$ cat src/rtl/csma_tx_scheduler.sv
// csma_tx_scheduler: CSMA/CD transmit sequencing with carrier defer, collision jam and truncated binary exponential backoff.
// Optional macro CSMA_TX_RANDOM_EN: draw the backoff slot count from the LFSR; when undefined the full window (2^k-1 slots) is used.
module csma_tx_scheduler #(
    parameter int         FRAME_LEN    = 4,
    parameter int         JAM_LEN      = 2,
    parameter int         SLOT         = 4,
    parameter int         MAX_EXP      = 3,
    parameter int         MAX_ATTEMPTS = 4,
    parameter logic [7:0] LFSR_SEED    = 8'hA5
) (
    input  logic       clk,
    input  logic       reset,
    input  logic       req,
    input  logic       finished_bt,
    input  logic       CS,
    input  logic       CD,
    output logic [1:0] ack,
    output logic [1:0] send_bt,
    output logic [3:0] attempts,
    output logic       busy
);
    localparam logic [1:0] ACK_FAIL = 2'd0, ACK_SUCCESS = 2'd1, ACK_NA = 2'd2;
    localparam logic [1:0] SEND_JAM = 2'd0, SEND_F = 2'd1, SEND_ND = 2'd2;
    localparam int BW = $clog2(((1 << MAX_EXP) - 1) * SLOT + 1);
    localparam int CW = $clog2((FRAME_LEN > JAM_LEN ? FRAME_LEN : JAM_LEN) + 1);

    typedef enum logic [2:0] {IDLE, DEFER, XMIT, WAITFIN, JAM, BACKOFF, DONE, COOL} state_t;

    state_t        r_state;
    logic [CW-1:0] r_cnt;
    logic [BW-1:0] r_bo;
    logic [7:0]    r_lfsr;
    logic [1:0]    r_ack;
    logic [1:0]    r_send;
    logic [3:0]    r_attempts;
    logic          r_busy;
    logic [3:0]    w_att_nx;
    logic [3:0]    w_k;
    logic [7:0]    w_mask;
    logic [7:0]    w_r;
    logic [BW-1:0] w_delay;

    assign ack      = r_ack;
    assign send_bt  = r_send;
    assign attempts = r_attempts;
    assign busy     = r_busy;

    // Backoff delay for the collision being closed: the exponent uses the post-increment attempt count
    always_comb begin
        w_att_nx = r_attempts + 4'd1;
        w_k      = (w_att_nx > 4'(MAX_EXP)) ? 4'(MAX_EXP) : w_att_nx;
        w_mask   = (8'd1 << w_k) - 8'd1;
`ifdef CSMA_TX_RANDOM_EN
        w_r      = r_lfsr & w_mask;
`else
        w_r      = w_mask;
`endif
        w_delay  = BW'(32'(w_r) * SLOT);
    end

    // Free-running x^8+x^6+x^5+x^4+1 Fibonacci LFSR, advancing in every state
    always_ff @(posedge clk) begin
        if (reset)
            r_lfsr <= LFSR_SEED;
        else
            r_lfsr <= {r_lfsr[6:0], r_lfsr[7] ^ r_lfsr[5] ^ r_lfsr[4] ^ r_lfsr[3]};
    end

    // Scheduler FSM; ack/send default to idle values so pulses last exactly one cycle, busy tracks next state != IDLE
    always_ff @(posedge clk) begin
        if (reset) begin
            r_state    <= IDLE;
            r_cnt      <= '0;
            r_bo       <= '0;
            r_ack      <= ACK_NA;
            r_send     <= SEND_ND;
            r_attempts <= '0;
            r_busy     <= 1'b0;
        end else begin
            r_ack  <= ACK_NA;
            r_send <= SEND_ND;
            r_busy <= 1'b1;
            case (r_state)
                IDLE: begin
                    r_cnt <= '0;
                    if (!req) begin
                        r_busy <= 1'b0;
                    end else if (CS) begin
                        r_state <= DEFER;
                    end else begin
                        r_state <= XMIT;
                        r_send  <= SEND_F;
                    end
                end
                DEFER: begin
                    r_cnt <= '0;
                    if (!req) begin
                        r_state    <= IDLE;
                        r_busy     <= 1'b0;
                        r_attempts <= '0;
                    end else if (!CS) begin
                        r_state <= XMIT;
                        r_send  <= SEND_F;
                    end
                end
                XMIT: begin
                    if (CD) begin
                        r_state <= JAM;
                        r_cnt   <= '0;
                        r_send  <= SEND_JAM;
                    end else if (r_cnt == CW'(FRAME_LEN - 1)) begin
                        r_state <= WAITFIN;
                    end else begin
                        r_cnt  <= r_cnt + CW'(1);
                        r_send <= SEND_F;
                    end
                end
                WAITFIN: begin
                    if (finished_bt) begin
                        r_state <= DONE;
                        r_ack   <= ACK_SUCCESS;
                    end
                end
                JAM: begin
                    if (r_cnt == CW'(JAM_LEN - 1)) begin
                        r_attempts <= w_att_nx;
                        if (w_att_nx == 4'(MAX_ATTEMPTS)) begin
                            r_state <= DONE;
                            r_ack   <= ACK_FAIL;
                        end else begin
                            r_bo    <= w_delay;
                            r_state <= (w_delay == '0) ? DEFER : BACKOFF;
                        end
                    end else begin
                        r_cnt  <= r_cnt + CW'(1);
                        r_send <= SEND_JAM;
                    end
                end
                BACKOFF: begin
                    r_bo <= r_bo - BW'(1);
                    if (!req) begin
                        r_state    <= IDLE;
                        r_busy     <= 1'b0;
                        r_attempts <= '0;
                    end else if (r_bo == BW'(1)) begin
                        r_state <= DEFER;
                    end
                end
                DONE: begin
                    r_state    <= COOL;
                    r_attempts <= '0;
                end
                COOL: begin
                    r_state <= IDLE;
                    r_busy  <= 1'b0;
                end
            endcase
        end
    end
endmodule

$ cat config.mk
export PLATFORM = asap7
export DESIGN_NAME = csma_tx_scheduler
export DESIGN_NICKNAME = d
export VERILOG_FILES = /design/src/rtl/csma_tx_scheduler.sv
export SDC_FILE = /design/constraint.sdc
export NUM_CORES = 1
export LEC_CHECK = 0
export ABC_CLOCK_PERIOD_IN_PS = 210
export BUFFER_PORTS_ARGS = -buffer_cell BUFx2_ASAP7_75t_R
export CAP_MARGIN = 10
export CORE_MARGIN = 1
export CORE_UTILIZATION = 40
export CORNER = BC
export CTS_CLUSTER_SIZE = 14
export DETAILED_ROUTE_END_ITERATION = 8
export SYNTH_ARGS = -nofsm -noshare
export SYNTH_HDL_FRONTEND = slang
export SYNTH_SLANG_ARGS = --single-unit
$ cat constraint.sdc
# times in ps, capacitances in fF
create_clock -name clk -period 210 [get_ports clk]
set_input_delay 10.5 -clock clk [delete_from_list [all_inputs] [get_ports clk]]
set_output_delay 10.5 -clock clk [all_outputs]
set_load 1 [all_outputs]
==> results of run 1 <==
==> registers in the layout, summed over array words and instances (netlist names) <==
| signal | cells |
|---|---|
| r_bo | 5 |
| r_state | 3 |
| send_bt | 2 |
| ack | 2 |
| busy | 1 |
| r_cnt | 3 |
| attempts | 4 |
==> cells in the mapped netlist <==
library cell and count:
AND5x2 1, NAND2x1 11, BUFx3 3, AO221x2 1, MAJx2 1, AO32x1 6, XNOR2x2 1, OA31x2 1
OA22x2 1, OR5x1 2, AO22x1 1, AND3x1 12, OA21x2 6, AND2x2 10, NOR3x1 1, AO21x1 12
NOR2x1 9, BUFx6f 3, OAI22x1 1, AOI21x1 5, AOI211x1 1, OA211x2 4, AO221x1 2, BUFx2 3
OR4x1 5, OR2x2 4, DFFHQNx1 20, AND2x4 2, INVx1 25, OAI21x1 5, AND5x1 1, OR3x1 7
AOI221x1 1
==> cell type report <==
class                   instances  share of cell area [%]
clock buffers                   3                  0.9702
flip-flops and latches         20                   25.87
well taps                      50                   6.468
repair buffers                 24                   8.538
multi-input cells             114                   53.23
inverters                      25                   4.916
==> metal layers <==
layer  vias up  GRT usage (%)  part of all wire [%]
M1         625              -                     -
M2         850          13.35                    41
M3          78          12.96                    50
M4          13          1.354                   6.4
M5           0          1.690                   2.1
M6           0              0                     0
M7           -              0                     0
==> logic make-up after synthesis <==
logic type,count (synthesis)
xor+xnor,1
flops,20
simple gates,65
compound gates,47
buf+inv,34
fa+ha+maj,1
==> path summary, 6_finish.rpt <==
path	from	end	cells after the start
setup / recovery	r_state[2]$_SDFFE_PP0P_	r_state[2]$_SDFFE_PP0P_	5
hold / removal	reset	attempts[2]$_SDFFE_PP0P_	3
setup reg to reg	r_state[2]$_SDFFE_PP0P_	r_state[2]$_SDFFE_PP0P_	5
hold reg to reg	r_bo[3]$_SDFFE_PP0P_	r_bo[3]$_SDFFE_PP0P_	1
==> report_power, final <==
group	internal, mW	total [mW]	switching (mW)
sequential	0.183	0.205	0.0217
combinational	0.157	0.323	0.166
clock	0.0196	0.0642	0.0446
==> metrics by stage <==
stage / area, sq um / setup slack (ps) / util, % / total power [mW] / TNS, ps
after floorplan: 19.84 / 24.52 / - / 0.4997 / 0
after global placement: 22.16 / 3.546 / 47.13 / 0.5261 / 0
after detailed placement: 22.16 / -1.330 / 47.13 / 0.5290 / -1.330
after CTS: 22.53 / 5.334 / 47.91 / 0.5903 / 0
after global routing: 22.54 / 10.29 / 47.94 / 0.6083 / 0
final: 22.54 / 16.04 / 47.94 / 0.5915 / 0
==> critical path, cell delays in order (launching register included) <==
cell      delay, ps
DFFHQNx1         59
INVx2            22
AND2x2           24
AO32x1           35
OR5x1            37
OAI21x1           7
==> repair_timing <==
| item | in CTS | in global routing |
|---|---|---|
| hold buffers | 2 | 0 |
| endpoints found under the hold margin | 5 | 0 |
| gates resized for setup | 0 | 1 |
| setup buffers | 0 | 0 |
| setup endpoints to repair | 0 | 3 |
==> flow_metrics.env, run 1 <==
export IMPL_first_pass_iters=3
export IMPL_cp_max_fo=9
export IMPL_synth_top_area_share_pct=29.39
export IMPL_multiInputGateArea_sq_um=12.00
export IMPL_gp_congestion=0.5091
export IMPL_synthCells=168
export IMPL_syn_area_per_cell_sq_um=0.1181
export IMPL_worstPathArrival_ps=220
export IMPL_status="finished clean"
export IMPL_start_util_pct=42.20
export IMPL_synth_area_top_cells="DFFHQNx1 (29%), INVx1 (5.5%), AND3x1 (5.3%), AO21x1 (5.3%), NAND2x1 (4.8%)"
export IMPL_antenna_cells=0
export IMPL_min_path_type="in2reg"
export IMPL_wl_um=389
export IMPL_h_tree_depth=1
export IMPL_hold_violations=0
export IMPL_final_nets=194
export IMPL_setup_worst_path_start_class="register"
export IMPL_rsz0062_at_grt="no"
export IMPL_drv_cap=0
export IMPL_vias=1566
export IMPL_io_buffers=14
export IMPL_worst_ep_required_time_ps=236
export IMPL_ff_latch_area_sq_um=5.832
export IMPL_first_global_vias=1385
export IMPL_die_h_um=9.043
export IMPL_r2r_slack_ps=16
export IMPL_clockRootBuffer="BUFx2"
export IMPL_synth_seq_cells=20
export IMPL_grtUsageTotal_pct=6.104
export IMPL_power_leakage_nw=14.90
export IMPL_wl_per_cell_um=1.648
export IMPL_post_place_cells=231
export IMPL_cts_path_max_buffers=2
export IMPL_synth_cell_type_count=33
export IMPL_post_route_period_util_pct=92.36
export IMPL_end_kind="register"
export IMPL_drive_above_1_share_pct=32.26
export IMPL_wl_m4_um=25
export IMPL_final_cell_mix="INVx1 (24), DFFHQNx1 (20), BUFx2 (19), AND3x1 (12), AO21x1 (12)"
export IMPL_synth_comb_area_leader="simple AND/OR/NAND/NOR gates"
export IMPL_gr_total_overflow=0
export IMPL_ant_nets=0
export IMPL_wl_m2_um=160
export IMPL_rows=25
export IMPL_relSlewSlack_pct=79.75
export IMPL_synth_fa_ha_area_share_pct=0.6613
export IMPL_drv_slew=0
export IMPL_core_area_sq_um=47.02
export IMPL_cts_sinks=20
export IMPL_ios=15
export IMPL_peakVddDrop_v=0.005050
export IMPL_worst_pin_slew_ps=64.79
export IMPL_path_clk_slew_ps=26
export IMPL_dp_hpwl_um=305.8
export IMPL_synth_seq_area_share_pct=29.39
export IMPL_netlist_area_sq_um=19.84
export IMPL_grt_pass1_wl_um=624
export IMPL_final_common_cell="INVx1"
export IMPL_finClkSkew_ps=2.741
export IMPL_via_per_inst=6.636
export IMPL_synth_compound_area_share_pct=27.55
export IMPL_synth_nets=174
export IMPL_cts_tree="built"
export IMPL_yosys_area_top_type="DFFHQNx1"
export IMPL_yosysWarnings=1
export IMPL_nFillCells=235
export IMPL_power_per_cell_area_nw_per_um2=26240
export IMPL_area_delta_synth_final_pct=13.60
export IMPL_synth_xor_area_share_pct=0.8082
export IMPL_whs_ps=7.439
export IMPL_clock_latency_ps=35
export IMPL_dieArea_sq_um=81.78
export IMPL_cts_buffers=3
export IMPL_max_freq_ghz=5.156
export IMPL_setup_viol=0
export IMPL_criticalPathCategory="reg2reg"
export IMPL_wl_m3_um=194
export IMPL_dieWidth_um=9.043
export IMPL_fin_crit_ps=194.0
export IMPL_grt_max_degree=19
export IMPL_drtIter0Drc=47
export IMPL_instances_no_fill=236
export IMPL_drc=0
export IMPL_synth_simple_area_share_pct=31.45
(Power assumes the default switching activity.)
==> run 2: changes to the inputs <==
BUFFER_PORTS_ARGS = not set   (was -buffer_cell BUFx2_ASAP7_75t_R)
DONT_BUFFER_PORTS = 1   (was not set)
==> run 2 against run 1 <==
Compared with the run above: die area is the same; final cell count shrank 2.5%; first-iteration DRC count shrank 30%; critical endpoint is now r_state[1]$_SDFFE_PP0P_; clock skew shrank 0.29 ps; wire length grew 1.3%; flip-flop and latch count is the same; setup slack lost 11 ps; critical path type unchanged.
==> flow_metrics.env, run 2 (same netlist as run 1, synthesis figures left out) <==
export IMPL_status="finished clean"
export IMPL_power_leakage_nw=14.48
export IMPL_clockRootBuffer="BUFx2"
export IMPL_fin_crit_ps=205.1
export IMPL_drc=0
export IMPL_min_path_type="in2reg"
export IMPL_clock_latency_ps=35
export IMPL_use_m3_pct=12.96
export IMPL_whs_ps=2.047
export IMPL_grt_use_m4_pct=1.250
export IMPL_criticalPathCategory="reg2reg"
export IMPL_rsz0062_at_grt="no"
export IMPL_regMostFlops="r_bo"
export IMPL_final_common_cell="INVx1"
export IMPL_gr_total_overflow=0
export IMPL_cts_setup_buffers=0
export IMPL_setup_tns_ps=0
export IMPL_dp_hpwl_um=295.3
export IMPL_ant_nets=0
export IMPL_ff_latch_area_sq_um=5.832
export IMPL_power_frac_seq_pct=34.0
export IMPL_ios=15
export IMPL_intPower_mw=0.3682
export IMPL_grtUsagem2_pct=13.88
export IMPL_finClkSkew_ps=2.455
export IMPL_cts_path_max_buffers=2
export IMPL_path_buf_inv=2
export IMPL_via_per_inst=6.643
export IMPL_wl_per_cell_um=1.713
export IMPL_area_delta_synth_final_pct=11.54
export IMPL_sw_frac_of_total_pct=38.73
export IMPL_end_kind="register"
export IMPL_final_nets=187
export IMPL_drive_above_1_share_pct=29.44
export IMPL_grt_busiest_layer="M2"
export IMPL_core_area_sq_um=47.02
export IMPL_power_net_switching_mw=0.2328
export IMPL_combPwrFrac_pct=52.8
export IMPL_drtIter0Drc=33
export IMPL_r2r_end="r_state[1]$_SDFFE_PP0P_"
export IMPL_setup_viol=0
export IMPL_drv_cap=0
export IMPL_multiInputGateArea_sq_um=12.00
export IMPL_wl_um=394
export IMPL_cp_depth=6
export IMPL_critPathTopFamily="compound AO/OA/AOI/OAI gates"
export IMPL_crit_chain="INVx1 -> AND2x2 -> AO32x1 -> OA31x2 -> AOI211x1 -> BUFx2"
export IMPL_dieArea_sq_um=81.78
export IMPL_antenna_cells=0
export IMPL_peakVddDrop_v=0.004845
export IMPL_setup_worst_path_start_class="register"
export IMPL_dieWidth_um=9.043
export IMPL_worst_pin_slew_ps=60.79
export IMPL_p_clk_share_pct=13.2
export IMPL_postLayoutCoreUtil_pct=47.07
export IMPL_grt_max_degree=19
export IMPL_grt_pass1_wl_um=636
export IMPL_r2r_start="r_state[2]$_SDFFE_PP0P_"
export IMPL_nFillCells=257
export IMPL_power_per_cell_area_nw_per_um2=27160
export IMPL_cp_max_fo=9
export IMPL_path_clk_slew_ps=27
export IMPL_relSlewSlack_pct=81.00
export IMPL_r2r_slack_ps=5
export IMPL_cts_sinks=20
export IMPL_largest_reg_flops=5
export IMPL_r2r_cells=6
export IMPL_vias=1528
export IMPL_post_route_period_util_pct=97.65
export IMPL_start_util_pct=42.20
export IMPL_rows=25
export IMPL_io_buffers=0
export IMPL_cts_tree="built"
export IMPL_grtUsageTotal_pct=6.233
export IMPL_max_freq_ghz=4.877
export IMPL_worst_ep_required_time_ps=241
export IMPL_gp_congestion=0.5311
export IMPL_die_h_um=9.043
export IMPL_min_from="reset"
export IMPL_final_cell_mix="INVx1 (25), DFFHQNx1 (20), AND3x1 (12), AO21x1 (12), BUFx2 (12)"
export IMPL_worstPathArrival_ps=236
export IMPL_drv_slew=0
export IMPL_hold_violations=0
export IMPL_crit_end="r_state[1]$_SDFFE_PP0P_"
export IMPL_first_global_vias=1442
export IMPL_critical_path_max_stage_delay_ps=59
export IMPL_cts_buffers=3
export IMPL_crit_start="r_state[2]$_SDFFE_PP0P_"
export IMPL_first_pass_iters=3
export IMPL_h_tree_depth=1
export IMPL_critPathSlowestCell="DFFHQNx1"
-- run 2: cell types whose count changed in the layout (fill, tap and decap cells not counted), sizes merged --
cell	delta
BUF	-6
-- run 2: cell type report --
class                   instances  share of cell area (%)
repair buffers                 17                   6.390
inverters                      25                   4.941
clock buffers                   4                   1.515
multi-input cells             114                   54.22
flip-flops and latches         20                   26.35
well taps                      50                   6.588
-- run 2: per-layer routing --
layer,wire length [um],share of wire [%]
M7,0,0
M6,0,0
M5,12,3.0
M4,34,8.6
M3,197,50
M2,149,38
-- run 2: repair_timing --
action	4_1_cts	5_1_grt
hold buffers	9	0
endpoints found under the hold margin	12	0
endpoints found under the setup margin	0	0
gates resized for setup	0	0
-- run 2: worst min-delay path by stage --
stage,slack [ps],cells past startpoint,end
CTS,2,2,send_bt[0]$_SDFF_PP0_
global route,4,2,send_bt[0]$_SDFF_PP0_
global placement,8,1,attempts[1]$_SDFFE_PP0P_
finish,2,2,send_bt[0]$_SDFF_PP0_
detailed placement,7,1,r_state[1]$_SDFFE_PP0P_
floorplan,18,2,r_state[2]$_SDFFE_PP0P_
-- run 2: metrics by stage --
step	power [mW]	setup slack, ps	area (sq um)	cells
after global routing	0.6170	0.8457	22.13	230
after floorplan	0.4997	24.52	19.84	168
final	0.6011	4.937	22.13	230
after global placement	0.5140	5.031	21.14	217
after detailed placement	0.5148	1.516	21.14	217
after CTS	0.5993	7.648	22.13	230
-- run 2: power groups by stage --
stage                     clock [mW]  combinational [mW]  sequential [mW]
after floorplan                    0               0.297            0.203
final                         0.0793               0.317            0.204
after global routing          0.0835               0.328            0.206
after CTS                     0.0800               0.315            0.204
after global placement             0               0.304            0.210
after detailed placement           0               0.304            0.210
-- run 2: worst register-to-register path: stages (launching register included) --
cell and delay, ps:
DFFHQNx1 59, INVx1 31, AND2x2 28, AO32x1 35, OA31x2 22, AOI211x1 10, BUFx2 16
==> run 3: changes to the inputs <==
ABC_AREA = 1   (was not set)
==> run 3 against run 2 <==
Compared with the run above: register-to-register slack improved by 11 ps; area after synthesis increased by 13%; fmax increased by 5.7%; sequential power increased by 10%; setup slack improved by 11 ps; wire length decreased by 0.76%; global-route usage decreased by 0.46 points; flip-flop and latch count unchanged; final cell count increased by 11%; clock skew increased by 0.26 ps; non-clock buffer count decreased by 2; critical path type unchanged; critical endpoint is now r_cnt[0]$_SDFFE_PP0P_.
==> flow_metrics.env, run 3 <==
export IMPL_status="finished clean"
export IMPL_first_pass_iters=2
export IMPL_synth_xor_area_share_pct=4.305
export IMPL_yosysWarnings=1
export IMPL_final_cell_mix="NAND2x1 (26), NOR2x1 (25), INVx1 (21), DFFHQNx1 (20), AND2x2 (18)"
export IMPL_via_per_inst=5.848
export IMPL_hold_violations=0
export IMPL_worstPathArrival_ps=222
export IMPL_relSlewSlack_pct=73.47
export IMPL_cts_tree="built"
export IMPL_cts_buffers=3
export IMPL_grtUsageTotal_pct=5.772
export IMPL_clock_latency_ps=34
export IMPL_synth_area_top_cells="DFFHQNx1 (26%), NAND2x1 (10%), NOR2x1 (9.8%), AND2x2 (7.0%), AOI21x1 (5.7%)"
export IMPL_synth_seq_area_share_pct=26.09
export IMPL_final_nets=210
export IMPL_worst_ep_required_time_ps=238
export IMPL_dieArea_sq_um=89.78
export IMPL_first_global_vias=1485
export IMPL_synth_cell_type_count=28
export IMPL_core_area_sq_um=53.93
export IMPL_pre_cts_ws_ps=14.92
export IMPL_cts_path_max_buffers=2
export IMPL_cts_resized=0
export IMPL_worst_pin_slew_ps=84.90
export IMPL_synth_seq_cells=20
export IMPL_path_clk_slew_ps=25
export IMPL_grt_max_degree=14
export IMPL_cts_sinks=20
export IMPL_rows=27
export IMPL_clockRootBuffer="BUFx2"
export IMPL_netlist_area_sq_um=22.35
export IMPL_hold_path_endpoint="r_state[1]$_SDFFE_PP0P_"
export IMPL_r2r_cells=8
export IMPL_min_from="CS"
export IMPL_synth_top_area_share_pct=26.09
export IMPL_rsz0062_at_grt="no"
export IMPL_synth_common_cells="NAND2x1 (26), NOR2x1 (25), INVx1 (21)"
export IMPL_r2r_end="r_cnt[0]$_SDFFE_PP0P_"
export IMPL_wl_m2_um=152
export IMPL_setup_viol=0
export IMPL_synth_fa_ha_area_share_pct=0.5871
export IMPL_yosys_area_top_type="DFFHQNx1"
export IMPL_dp_hpwl_um=302.9
export IMPL_post_route_period_util_pct=92.37
export IMPL_syn_area_per_cell_sq_um=0.1183
export IMPL_wl_per_cell_um=1.527
export IMPL_synth_top_flop_cell="DFFHQNx1"
export IMPL_gr_total_overflow=0
export IMPL_io_buffers=0
export IMPL_peakVddDrop_v=0.004331
export IMPL_vias=1497
export IMPL_finClkSkew_ps=2.716
export IMPL_die_h_um=9.475
export IMPL_grt_pass1_wl_um=657
export IMPL_layout_setup_ws_ps=16.02
export IMPL_drv_slew=0
export IMPL_regMostFlops="r_bo"
export IMPL_r2r_start="r_state[0]$_SDFFE_PP0P_"
export IMPL_synth_most_common_cell="NAND2x1"
export IMPL_wl_um=391
export IMPL_synth_comb_area_leader="simple AND/OR/NAND/NOR gates"
export IMPL_ys_async_sr_fraction_pct=0
export IMPL_start_util_pct=41.44
export IMPL_criticalPathCategory="reg2reg"
export IMPL_drc=0
export IMPL_drv_cap=0
export IMPL_power_leakage_nw=16.05
export IMPL_drtIter0Drc=11
export IMPL_postLayoutCoreUtil_pct=45.72
export IMPL_fin_crit_ps=194.0
export IMPL_drive_above_1_share_pct=32.67
export IMPL_gp_congestion=0.5006
export IMPL_min_path_type="in2reg"
export IMPL_synthCells=189
export IMPL_r2r_slack_ps=16
export IMPL_end_kind="register"
export IMPL_hold_depth=4
export IMPL_dieWidth_um=9.475
export IMPL_synth_simple_area_share_pct=41.94
export IMPL_wl_m3_um=195
export IMPL_synth_compound_area_share_pct=18.00
export IMPL_max_freq_ghz=5.155
export IMPL_h_tree_depth=1
export IMPL_area_delta_synth_final_pct=10.31
export IMPL_ant_nets=0
export IMPL_antenna_cells=0
export IMPL_cp_max_fo=7
export IMPL_final_common_cell="NAND2x1"
export IMPL_ios=15
export IMPL_power_per_cell_area_nw_per_um2=30060
export IMPL_setup_tns_ps=0
export IMPL_largest_reg_flops=5
export IMPL_setup_worst_path_start_class="register"
export IMPL_synth_nets=195
export IMPL_wl_m4_um=30
==> run 3: timing repair <==
item,4_1_cts,5_1_grt
hold buffers,11,0
setup buffers,0,0
hold endpoints to repair,11,0
==> run 3: metal layers <==
layer | up-vias | part of all wire [%] | track usage (%)
M1 | 623 | - | -
M2 | 807 | 39 | 12.60
M3 | 54 | 50 | 12.20
M4 | 13 | 7.7 | 1.480
M5 | 0 | 3.1 | 1.498
M6 | 0 | 0 | 0
M7 | - | 0 | 0
==> run 3: how the worst max path moves through the flow <==
stage                       endpoint  cells past startpoint               startpoint
4_1_cts        r_cnt[0]$_SDFFE_PP0P_                      8  r_state[0]$_SDFFE_PP0P_
2_1_floorplan   r_bo[1]$_SDFFE_PP0P_                      8  r_state[1]$_SDFFE_PP0P_
6_report       r_cnt[0]$_SDFFE_PP0P_                      8  r_state[0]$_SDFFE_PP0P_
5_1_grt        r_cnt[0]$_SDFFE_PP0P_                      8  r_state[0]$_SDFFE_PP0P_
3_3_place_gp    r_bo[1]$_SDFFE_PP0P_                      8  r_state[1]$_SDFFE_PP0P_
3_5_place_dp    r_bo[1]$_SDFFE_PP0P_                      6  r_state[0]$_SDFFE_PP0P_
==> run 3: cell families after synthesis <==
| group | count (synthesis) |
|---|---|
| AO/OA/AOI/OAI | 38 |
| XOR/XNOR | 6 |
| flip-flops | 20 |
| AND/OR/NAND/NOR | 94 |
| adder cells (fa/ha/maj) | 1 |
| buffers and inverters | 30 |
==> run 3: stage by stage <==
step	instance area, sq um	power [mW]	std cells	hold slack, ps
after detailed placement	23.63	0.6757	242	6.039
after CTS	24.65	0.7446	256	0.4464
after global routing	24.65	0.7665	256	0.2514
after global placement	23.63	0.6716	242	5.956
final	24.65	0.7412	256	0.5310
after floorplan	22.35	0.6556	189	11.53
==> run 3: cell type report <==
cell class | instances | area, sq um
clock buffer | 3 | 0.2187
fill | 294 | 29.28
inverter | 25 | 1.327
multi-input combinational | 139 | 14.49
sequential | 20 | 5.832
tap | 54 | 1.575
timing repair buffer | 15 | 1.210
==> run 3: power breakdown <==
group | internal [mW] | switching [mW] | leakage [nW]
clock | 0.0196 | 0.0447 | 0.130
sequential | 0.195 | 0.0303 | 3.21
combinational | 0.184 | 0.268 | 12.7
==> run 3: critical path, cell delays in order (launching register included) <==
cell and delay [ps]:
DFFHQNx1 63, INVx6 14, NOR2x2 18, NAND2x2 13
NOR2x1 19, AOI21x1 15, AO21x1 20, AOI21x1 8
BUFx2 14
